--- src/rtl/seg_flick_scan.sv ---
// Four-digit common-anode seven-segment scan driver with per-digit flicking driven by an async 2 Hz input.
// Optional auto-stop after FLICK_LIMIT flicks is enabled by defining FLICK_TIMEOUT_EN.
module seg_flick_scan #(
    parameter int unsigned SCAN_DIV    = 2000,
    parameter int unsigned FLICK_LIMIT = 10
) (
    input  logic        clk_2MHz,
    input  logic        reset,
    input  logic        flick_in,
    input  logic [15:0] digit_data,
    input  logic [3:0]  blink_mask,
    input  logic        blink_en,
    output logic [3:0]  an,
    output logic [6:0]  seg,
    output logic        blink_phase,
    output logic        phase_tick,
    output logic        blink_done
);

    localparam int unsigned CNT_W = $clog2(SCAN_DIV);
    localparam logic [CNT_W-1:0] CNT_MAX = CNT_W'(SCAN_DIV - 1);

    logic             sync1;
    logic             sync2;
    logic [CNT_W-1:0] scan_cnt;
    logic [1:0]       digit_idx;
    logic [3:0]       nibble_c;
    logic             blank_c;
    logic [3:0]       an_nxt_c;
    logic [6:0]       seg_nxt_c;

    function automatic logic [6:0] hex7(input logic [3:0] n);
        logic [6:0] s;
        case (n)
            4'h0:    s = 7'b1000000;
            4'h1:    s = 7'b1111001;
            4'h2:    s = 7'b0100100;
            4'h3:    s = 7'b0110000;
            4'h4:    s = 7'b0011001;
            4'h5:    s = 7'b0010010;
            4'h6:    s = 7'b0000010;
            4'h7:    s = 7'b1111000;
            4'h8:    s = 7'b0000000;
            4'h9:    s = 7'b0010000;
            4'hA:    s = 7'b0001000;
            4'hB:    s = 7'b0000011;
            4'hC:    s = 7'b1000110;
            4'hD:    s = 7'b0100001;
            4'hE:    s = 7'b0000110;
            default: s = 7'b0001110;
        endcase
        return s;
    endfunction

    // Two-flop resynchroniser; phase_tick flags every settled phase change
    always_ff @(posedge clk_2MHz or posedge reset) begin
        if (reset) begin
            sync1       <= 1'b0;
            sync2       <= 1'b0;
            blink_phase <= 1'b0;
            phase_tick  <= 1'b0;
        end else begin
            sync1       <= flick_in;
            sync2       <= sync1;
            blink_phase <= sync2;
            phase_tick  <= sync2 ^ blink_phase;
        end
    end

    // Slot timer and digit index
    always_ff @(posedge clk_2MHz or posedge reset) begin
        if (reset) begin
            scan_cnt  <= '0;
            digit_idx <= 2'd0;
        end else if (scan_cnt == CNT_MAX) begin
            scan_cnt  <= '0;
            digit_idx <= digit_idx + 2'd1;
        end else begin
            scan_cnt  <= scan_cnt + CNT_W'(1);
        end
    end

    // Blanked digits drop both anode and segments so nothing ghosts
    always_comb begin
        nibble_c  = digit_data[{digit_idx, 2'b00} +: 4];
        blank_c   = blink_en & blink_mask[digit_idx] & ~blink_phase & ~blink_done;
        an_nxt_c  = 4'hF;
        seg_nxt_c = 7'h7F;
        if (!blank_c) begin
            an_nxt_c  = ~(4'b0001 << digit_idx);
            seg_nxt_c = hex7(nibble_c);
        end
    end

    always_ff @(posedge clk_2MHz or posedge reset) begin
        if (reset) begin
            an  <= 4'hF;
            seg <= 7'h7F;
        end else begin
            an  <= an_nxt_c;
            seg <= seg_nxt_c;
        end
    end

`ifdef FLICK_TIMEOUT_EN
    localparam int unsigned FCNT_W = $clog2(FLICK_LIMIT + 1);

    logic [FCNT_W-1:0] flick_cnt;
    logic              rise_c;

    // Rising phase about to be registered: coincides with the phase_tick edge
    assign rise_c = sync2 & ~blink_phase;

    // Count visible-half entries; dropping blink_en re-arms and takes priority
    always_ff @(posedge clk_2MHz or posedge reset) begin
        if (reset) begin
            flick_cnt  <= '0;
            blink_done <= 1'b0;
        end else if (!blink_en) begin
            flick_cnt  <= '0;
            blink_done <= 1'b0;
        end else if (rise_c && !blink_done) begin
            flick_cnt <= flick_cnt + FCNT_W'(1);
            if (32'(flick_cnt) + 32'd1 >= 32'(FLICK_LIMIT))
                blink_done <= 1'b1;
        end
    end
`else
    logic unused_flick_limit;

    assign unused_flick_limit = ^32'(FLICK_LIMIT);
    assign blink_done         = 1'b0;
`endif

endmodule

--- config.mk ---
export PLATFORM = asap7
export DESIGN_NAME = seg_flick_scan
export DESIGN_NICKNAME = d
export VERILOG_FILES = /design/src/rtl/seg_flick_scan.sv
export SDC_FILE = /design/constraint.sdc
export NUM_CORES = 1
export LEC_CHECK = 0
export ABC_AREA = 1
export BUFFER_PORTS_ARGS = -buffer_cell BUFx2_ASAP7_75t_R
export CAP_MARGIN = 20
export CORE_UTILIZATION = 50
export CORNER = BC
export CTS_CLUSTER_SIZE = 30
export DETAILED_ROUTE_END_ITERATION = 7
export PLACE_DENSITY = 0.74
export SLEW_MARGIN = 40
export SYNTH_ARGS = -nofsm -noshare
export SYNTH_HDL_FRONTEND = slang
export SYNTH_SLANG_ARGS = --single-unit
--- constraint.sdc ---
# times in ps, capacitances in fF
create_clock -name clk_2MHz -period 460 [get_ports clk_2MHz]
set_clock_uncertainty 15 [all_clocks]
set_input_delay 46 -clock clk_2MHz [delete_from_list [all_inputs] [get_ports clk_2MHz]]
set_output_delay 46 -clock clk_2MHz [all_outputs]
set_load 1 [all_outputs]
==> flow_metrics.py, run 1 <==
metrics = {
    "outcome": {
        "status": "finished, final reports clean",
    },
    "floorplan": {
        "die_h_um": 9.33,
        "core_area_um2": 51.2,
        "ios": 38,
        "initial_core_util": 0.525,
        "die_width_um": 9.33,
        "die-area_um2": 87.0,
        "rows": 26,
    },
    "finish": {
        "synthToLayoutAreaGrowth_pct": 20.6,
        "n_antenna_cell": 0,
        "final_cells": 317,
        "fin_nets": 290,
        "layout-drive-gt1-share": 0.309,
        "final_util": 0.633,
    },
    "timing": {
        "hold_viol_final": 0,
        "period_needed_ps": 270,
        "maxSlewViolCount": 0,
        "worstMarginPinSlew_ps": 118,
        "clock.fmax_ghz": 3.70,
        "final-setup-viol-count": 0,
        "rsz0062_at_grt": "no",
        "post-route-period-util": 0.588,
        "whs_ps": 7.94,
        "fin_setup_tns_ps": 0,
        "max-slew-margin-rel": 0.633,
        "setup_slack_ps": 190,
    },
    "placement": {
        "place_ws_ps": 161,
        "place_congestion": 0.500,
        "hpwl_um": 326,
        "dp.cells": 308,
        "port_buffers": 36,
    },
    "hold_path": {
        "hp-class": "primary input to asynchronous set/reset pin",
    },
    "critical_path": {
        "crit_fanout": 11,
        "cp.required_ps": 473,
        "startpoint_type": "flop",
        "cp_data_arrival_time_ps": 283,
        "endpoint_kind": "flop",
        "critPathKind": "flop to flop",
    },
    "yosys": {
        "synth_area_um2": 26.9,
        "netlist_instances": 196,
        "synth-seq-cells": 28,
        "synth_area_leaders": "DFFASRHQNx1, NAND2x1, OAI21x1",
        "yosysWarnings": 1,
        "synth.avg_cell_area_um2": 0.137,
        "ys_types": 26,
        "yosysSeqAreaShare": 0.395,
        "yosysTopAreaCellShare": 0.395,
        "synth_top_area_cell": "DFFASRHQNx1",
    },
    "global_route": {
        "grt_pass1_vias": 1605,
        "grt_first_pass_wirelength_um": 676,
        "grt_max_degree": 22,
        "grt_overflow_total": 0,
        "track_usage": 0.0586,
    },
    "route": {
        "routed_wl_um": 397,
        "vias": 1680,
        "wire_per_inst_um": 1.25,
        "ant_nets": 0,
        "drtPass1Iterations": 3,
        "drt-initial-drc-count": 37,
        "via_per_inst": 5.30,
        "drc_errors": 0,
    },
    "clock_tree": {
        "cts_buffer_depth": 2,
        "clock_latency_ps": 39,
        "cts-root-buf": "BUFx2",
        "tritoncts": "done",
        "cts.htree.levels": 1,
        "post_cts_resized": 0,
        "clkTransAtPathRegs_ps": 36,
        "cts_num_sinks": 28,
        "cts_buffers": 3,
    },
    "power_and_ir_drop": {
        "vdd_ir_drop_max_v": 0.00146,
        "p_per_area_nw_per_um2": 4470,
        "p_leak_nw": 16.7,
    },
    "job": {
        "maxCapViolCount": 0,
    },
}
registers in the layout, summed over array words and instances, names as in the netlist:
register and cells:
sync2 1, blink_phase 1, an 4, seg 7, scan_cnt 11, sync1 1
digit_idx 2, phase_tick 1
what timing repair did:
action / CTS / global route
hold buffers: 3 / 0
endpoints found under the hold margin: 5 / 0
setup buffers: 0 / 0
layer usage:
metal  GRT usage  vias to the layer above  wire (µm)
M3         0.105                       75        180
M4        0.0234                       14         36
M1             -                      705          -
M5        0.0196                        0         15
M7             0                        -          0
M2         0.140                      886        164
M6             0                        0          0
cells in the mapped netlist:
library cell,instances
INVx1,34
DFFASRHQNx1,28
NAND2x1,28
OAI21x1,21
NOR2x1,20
AOI21x1,11
NAND2x2,8
AND2x2,6
XOR2x2,6
NOR2x2,4
OA21x2,4
AND3x1,3
AO21x1,3
AND2x4,2
AND4x1,2
AOI22x1,2
BUFx12f,2
BUFx6f,2
INVx4,2
INVx8,2
BUFx2,1
NAND3x1,1
OR5x1,1
TIEHIx1,1
TIELOx1,1
XNOR2x2,1
worst max-delay path: stages (launching register included):
cell and delay (ps):
DFFASRHQNx1 77, BUFx6f 29, INVx8 10, NAND2x2 6, AOI21x1 9, NOR2x1 43
INVx1 24, OAI21x1 12, OA21x2 22, NAND2x2 7
logic make-up after synthesis:
| kind of cell | after synthesis | share of synthesized area |
|---|---|---|
| AND/OR/NAND/NOR | 75 | 0.279 |
| AO/OA/AOI/OAI | 41 | 0.175 |
| other | 2 | 0.00326 |
| buffers and inverters | 43 | 0.106 |
| XOR/XNOR | 7 | 0.0418 |
| flip-flops | 28 | 0.395 |
layout make-up:
class / instances / area (µm²)
Fill cell: 312 / 18.8
Multi-Input combinational cell: 123 / 13.3
Sequential cell: 28 / 10.6
Timing Repair Buffer: 43 / 3.43
Inverter: 38 / 1.95
Tap cell: 52 / 1.52
Tie cell: 29 / 1.27
Clock buffer: 3 / 0.219
Clock inverter: 1 / 0.0729
final timing paths:
kind | cells after the start | startpoint | slack (ps) | end
worst max-delay path | 9 | digit_idx[0] | 190 | seg[1]
min in group clk_2MHz | 3 | flick_in | 11 | sync1
worst min-delay path | 3 | reset | 8 | blink_phase
worst min register to register | 1 | sync1 | 17 | sync2
max in group asynchronous | 4 | reset | 365 | seg[0]
worst max register to register | 9 | digit_idx[0] | 190 | seg[1]
where the power goes:
| group | internal [mW] | switching, mW |
|---|---|---|
| clock | 0.0103 | 0.0283 |
| combinational | 0.0149 | 0.0208 |
| sequential | 0.0694 | 0.00116 |
| total | 0.0946 | 0.0503 |
through the flow:
step | area, µm² | power (mW)
2_1_floorplan | 28.1 | 0.0973
3_3_place_gp | 31.3 | 0.107
3_5_place_dp | 31.6 | 0.108
4_1_cts | 32.1 | 0.145
5_1_grt | 32.4 | 0.150
6_report | 32.4 | 0.145
layout by cell type, fill, tap and decap left out, drive strengths merged:
master	count
BUF	46
INV	39
NAND2	36
DFFASRHQN	28
TIEHI	28
NOR2	24
OAI21	21
AOI21	11
AND2	8
XOR2	6
OA21	4
AO21	3
AND3	3
AND4	2
AOI22	2
NAND3	1
OR5	1
XNOR2	1
TIELO	1
Power figures use the tool's default switching activity.
==> inputs of run 2 (changes only) <==
--- a/config.mk
+++ b/config.mk
@@ -12,7 +12,7 @@
 export CORNER = BC
 export CTS_CLUSTER_SIZE = 30
 export DETAILED_ROUTE_END_ITERATION = 7
-export PLACE_DENSITY = 0.74
+export PLACE_DENSITY = 0.77
 export SLEW_MARGIN = 40
 export SYNTH_ARGS = -nofsm -noshare
 export SYNTH_HDL_FRONTEND = slang
==> constraint.sdc (replaced) <==
# times in ps, capacitances in fF
create_clock -name clk_2MHz -period 239 [get_ports clk_2MHz]
set_clock_uncertainty 15 [all_clocks]
set_input_delay 23.9 -clock clk_2MHz [delete_from_list [all_inputs] [get_ports clk_2MHz]]
set_output_delay 23.9 -clock clk_2MHz [all_outputs]
set_load 1 [all_outputs]
==> run 2 against run 1 <==
Die area unchanged. Combinational power increased by 94%. Clock-buffer cell count unchanged. Maximum frequency increased by 19%. Sequential power increased by 93%. Flip-flop and latch count unchanged. Critical endpoint is now seg[3]. Global-route usage increased by 0.073 points. Design area increased by 0.86%. First-iteration DRC count decreased by 68%. Routed wire length decreased by 3.0%. Register-to-register slack got worse by 180 ps.
==> flow_metrics.py, run 2 (synthesized netlist as in run 1, its figures left out) <==
metrics = {
    "floorplan": {
        "die_width_um": 9.33,
        "die-area_um2": 87.0,
        "core_area_um2": 51.2,
        "die_h_um": 9.33,
        "rows": 26,
        "ios": 38,
        "initial_core_util": 0.525,
    },
    "hold_path": {
        "holdPathStages": 4,
        "hp-class": "primary input to flop",
    },
    "finish": {
        "fin_area_um2": 32.7,
        "final_util": 0.638,
        "final_cells": 322,
        "n_antenna_cell": 0,
        "top_register": "scan_cnt",
        "layout.cells.most_common": "BUFx2",
        "final_cell_mix": "BUFx2, INVx1, NAND2x1, DFFASRHQNx1, TIEHIx1",
        "fin_nets": 295,
        "layout-drive-gt1-share": 0.322,
        "synthToLayoutAreaGrowth_pct": 21.6,
        "reg_top3": "scan_cnt: 11 flops, seg: 7 flops, an: 4 flops",
        "largest_register_ffs": 11,
        "fillers": 305,
    },
    "critical_path": {
        "crit_fanout": 15,
        "critPathKind": "flop to flop",
        "ff2ff_path_depth": 9,
        "path_cells": "BUFx6f, INVx8, NAND2x2, AOI21x1, NOR2x1, BUFx6f, OAI21x1, AOI21x1, OAI21x1",
        "critPathSlowestCell": "DFFASRHQNx1",
        "cp.required_ps": 248,
        "slowest_delay_ps": 51,
        "endpoint_kind": "flop",
        "cp_data_arrival_time_ps": 236,
        "startpoint_type": "flop",
    },
    "clock_tree": {
        "tritoncts": "done",
        "cts_buffer_depth": 2,
        "cts.htree.levels": 1,
        "clkTransAtPathRegs_ps": 36,
        "cts-root-buf": "BUFx2",
        "cts_buffers": 3,
        "cts_num_sinks": 28,
        "cts_setup_buffers": 0,
        "clock_latency_ps": 39,
    },
    "route": {
        "routed_wl_um": 385,
        "wire_per_inst_um": 1.20,
        "vias": 1678,
        "wl_m2_um": 160,
        "route.m3.wl_um": 172,
        "drt-initial-drc-count": 12,
        "drc_errors": 0,
        "dr_wl_m4_um": 43,
        "ant_nets": 0,
        "drtPass1Iterations": 3,
        "via_per_inst": 5.21,
    },
    "timing": {
        "period_needed_ps": 227,
        "fin_setup_tns_ps": 0,
        "rsz0062_at_grt": "no",
        "final-setup-viol-count": 0,
        "worstMarginPinSlew_ps": 104,
        "clock.fmax_ghz": 4.41,
        "maxSlewViolCount": 0,
        "setup_slack_ps": 12.4,
        "max-slew-margin-rel": 0.675,
        "whs_ps": 1.64,
        "post-route-period-util": 0.948,
        "hold_viol_final": 0,
    },
    "power_and_ir_drop": {
        "p_leak_nw": 16.9,
        "p_per_area_nw_per_um2": 8510,
        "power_mw": 0.278,
        "vdd_ir_drop_max_v": 0.00238,
    },
    "placement": {
        "port_buffers": 36,
        "place_congestion": 0.490,
        "place_ws_ps": 23.4,
        "dpl-instance-area_um2": 31.9,
        "dp.cells": 312,
        "hpwl_um": 334,
    },
    "outcome": {
        "status": "finished, final reports clean",
    },
    "global_route": {
        "grt_overflow_total": 0,
        "grt_max_degree": 17,
        "grt_pass1_vias": 1576,
        "grt_first_pass_wirelength_um": 679,
        "track_usage": 0.0593,
    },
    "job": {
        "maxCapViolCount": 0,
    },
}
[run 2: cell count changes in the layout (fill, tap and decap cells not counted), sizes merged]
cell	change
BUF	+5
[run 2: power by group]
group | leakage (nW) | switching [mW] | total [mW] | internal (mW)
sequential | 3.20 | 0.00219 | 0.136 | 0.134
clock | 0.179 | 0.0532 | 0.0730 | 0.0198
combinational | 13.6 | 0.0402 | 0.0693 | 0.0290
total | 16.9 | 0.0956 | 0.278 | 0.182
[run 2: worst max-delay path: cells and delay by family (launching register included)]
| kind | cells | cell delay [ps] |
|---|---|---|
| AOI/OAI and AO/OA | 4 | 50 |
| and+or+nand+nor | 2 | 30 |
| DFF | 1 | 51 |
| buffers and inverters | 3 | 57 |
[run 2: layout make-up]
| cell class | instances | area [µm²] | share of cell area |
|---|---|---|---|
| clock buffers | 3 | 0.219 | 0.00669 |
| clock inverters | 1 | 0.0729 | 0.00223 |
| inverters | 38 | 1.95 | 0.0598 |
| multi-input cells | 123 | 13.3 | 0.408 |
| flip-flops and latches | 28 | 10.6 | 0.325 |
| well taps | 52 | 1.52 | 0.0464 |
| tie cells | 29 | 1.27 | 0.0388 |
| repair buffers | 48 | 3.70 | 0.113 |
[run 2: worst paths after layout]
check                                   start           to  slack [ps]
worst max register to register   digit_idx[0]       seg[3]          12
worst min-delay path            blink_mask[1]       seg[4]           2
min in group asynchronous               reset   phase_tick           7
worst min register to register          sync1        sync2          18
worst max-delay path             digit_idx[0]       seg[3]          12
max in group asynchronous               reset  scan_cnt[9]         135
[run 2: metal layers]
layer	GRT usage	share of wire
M7	0	0
M6	0	0
M3	0.105	0.45
M2	0.140	0.42
M5	0.0206	0.023
M4	0.0277	0.11
[run 2: what timing repair did]
action                    CTS  global route
hold buffers                6             0
hold endpoints to repair    3             0
gates resized for setup     0             0
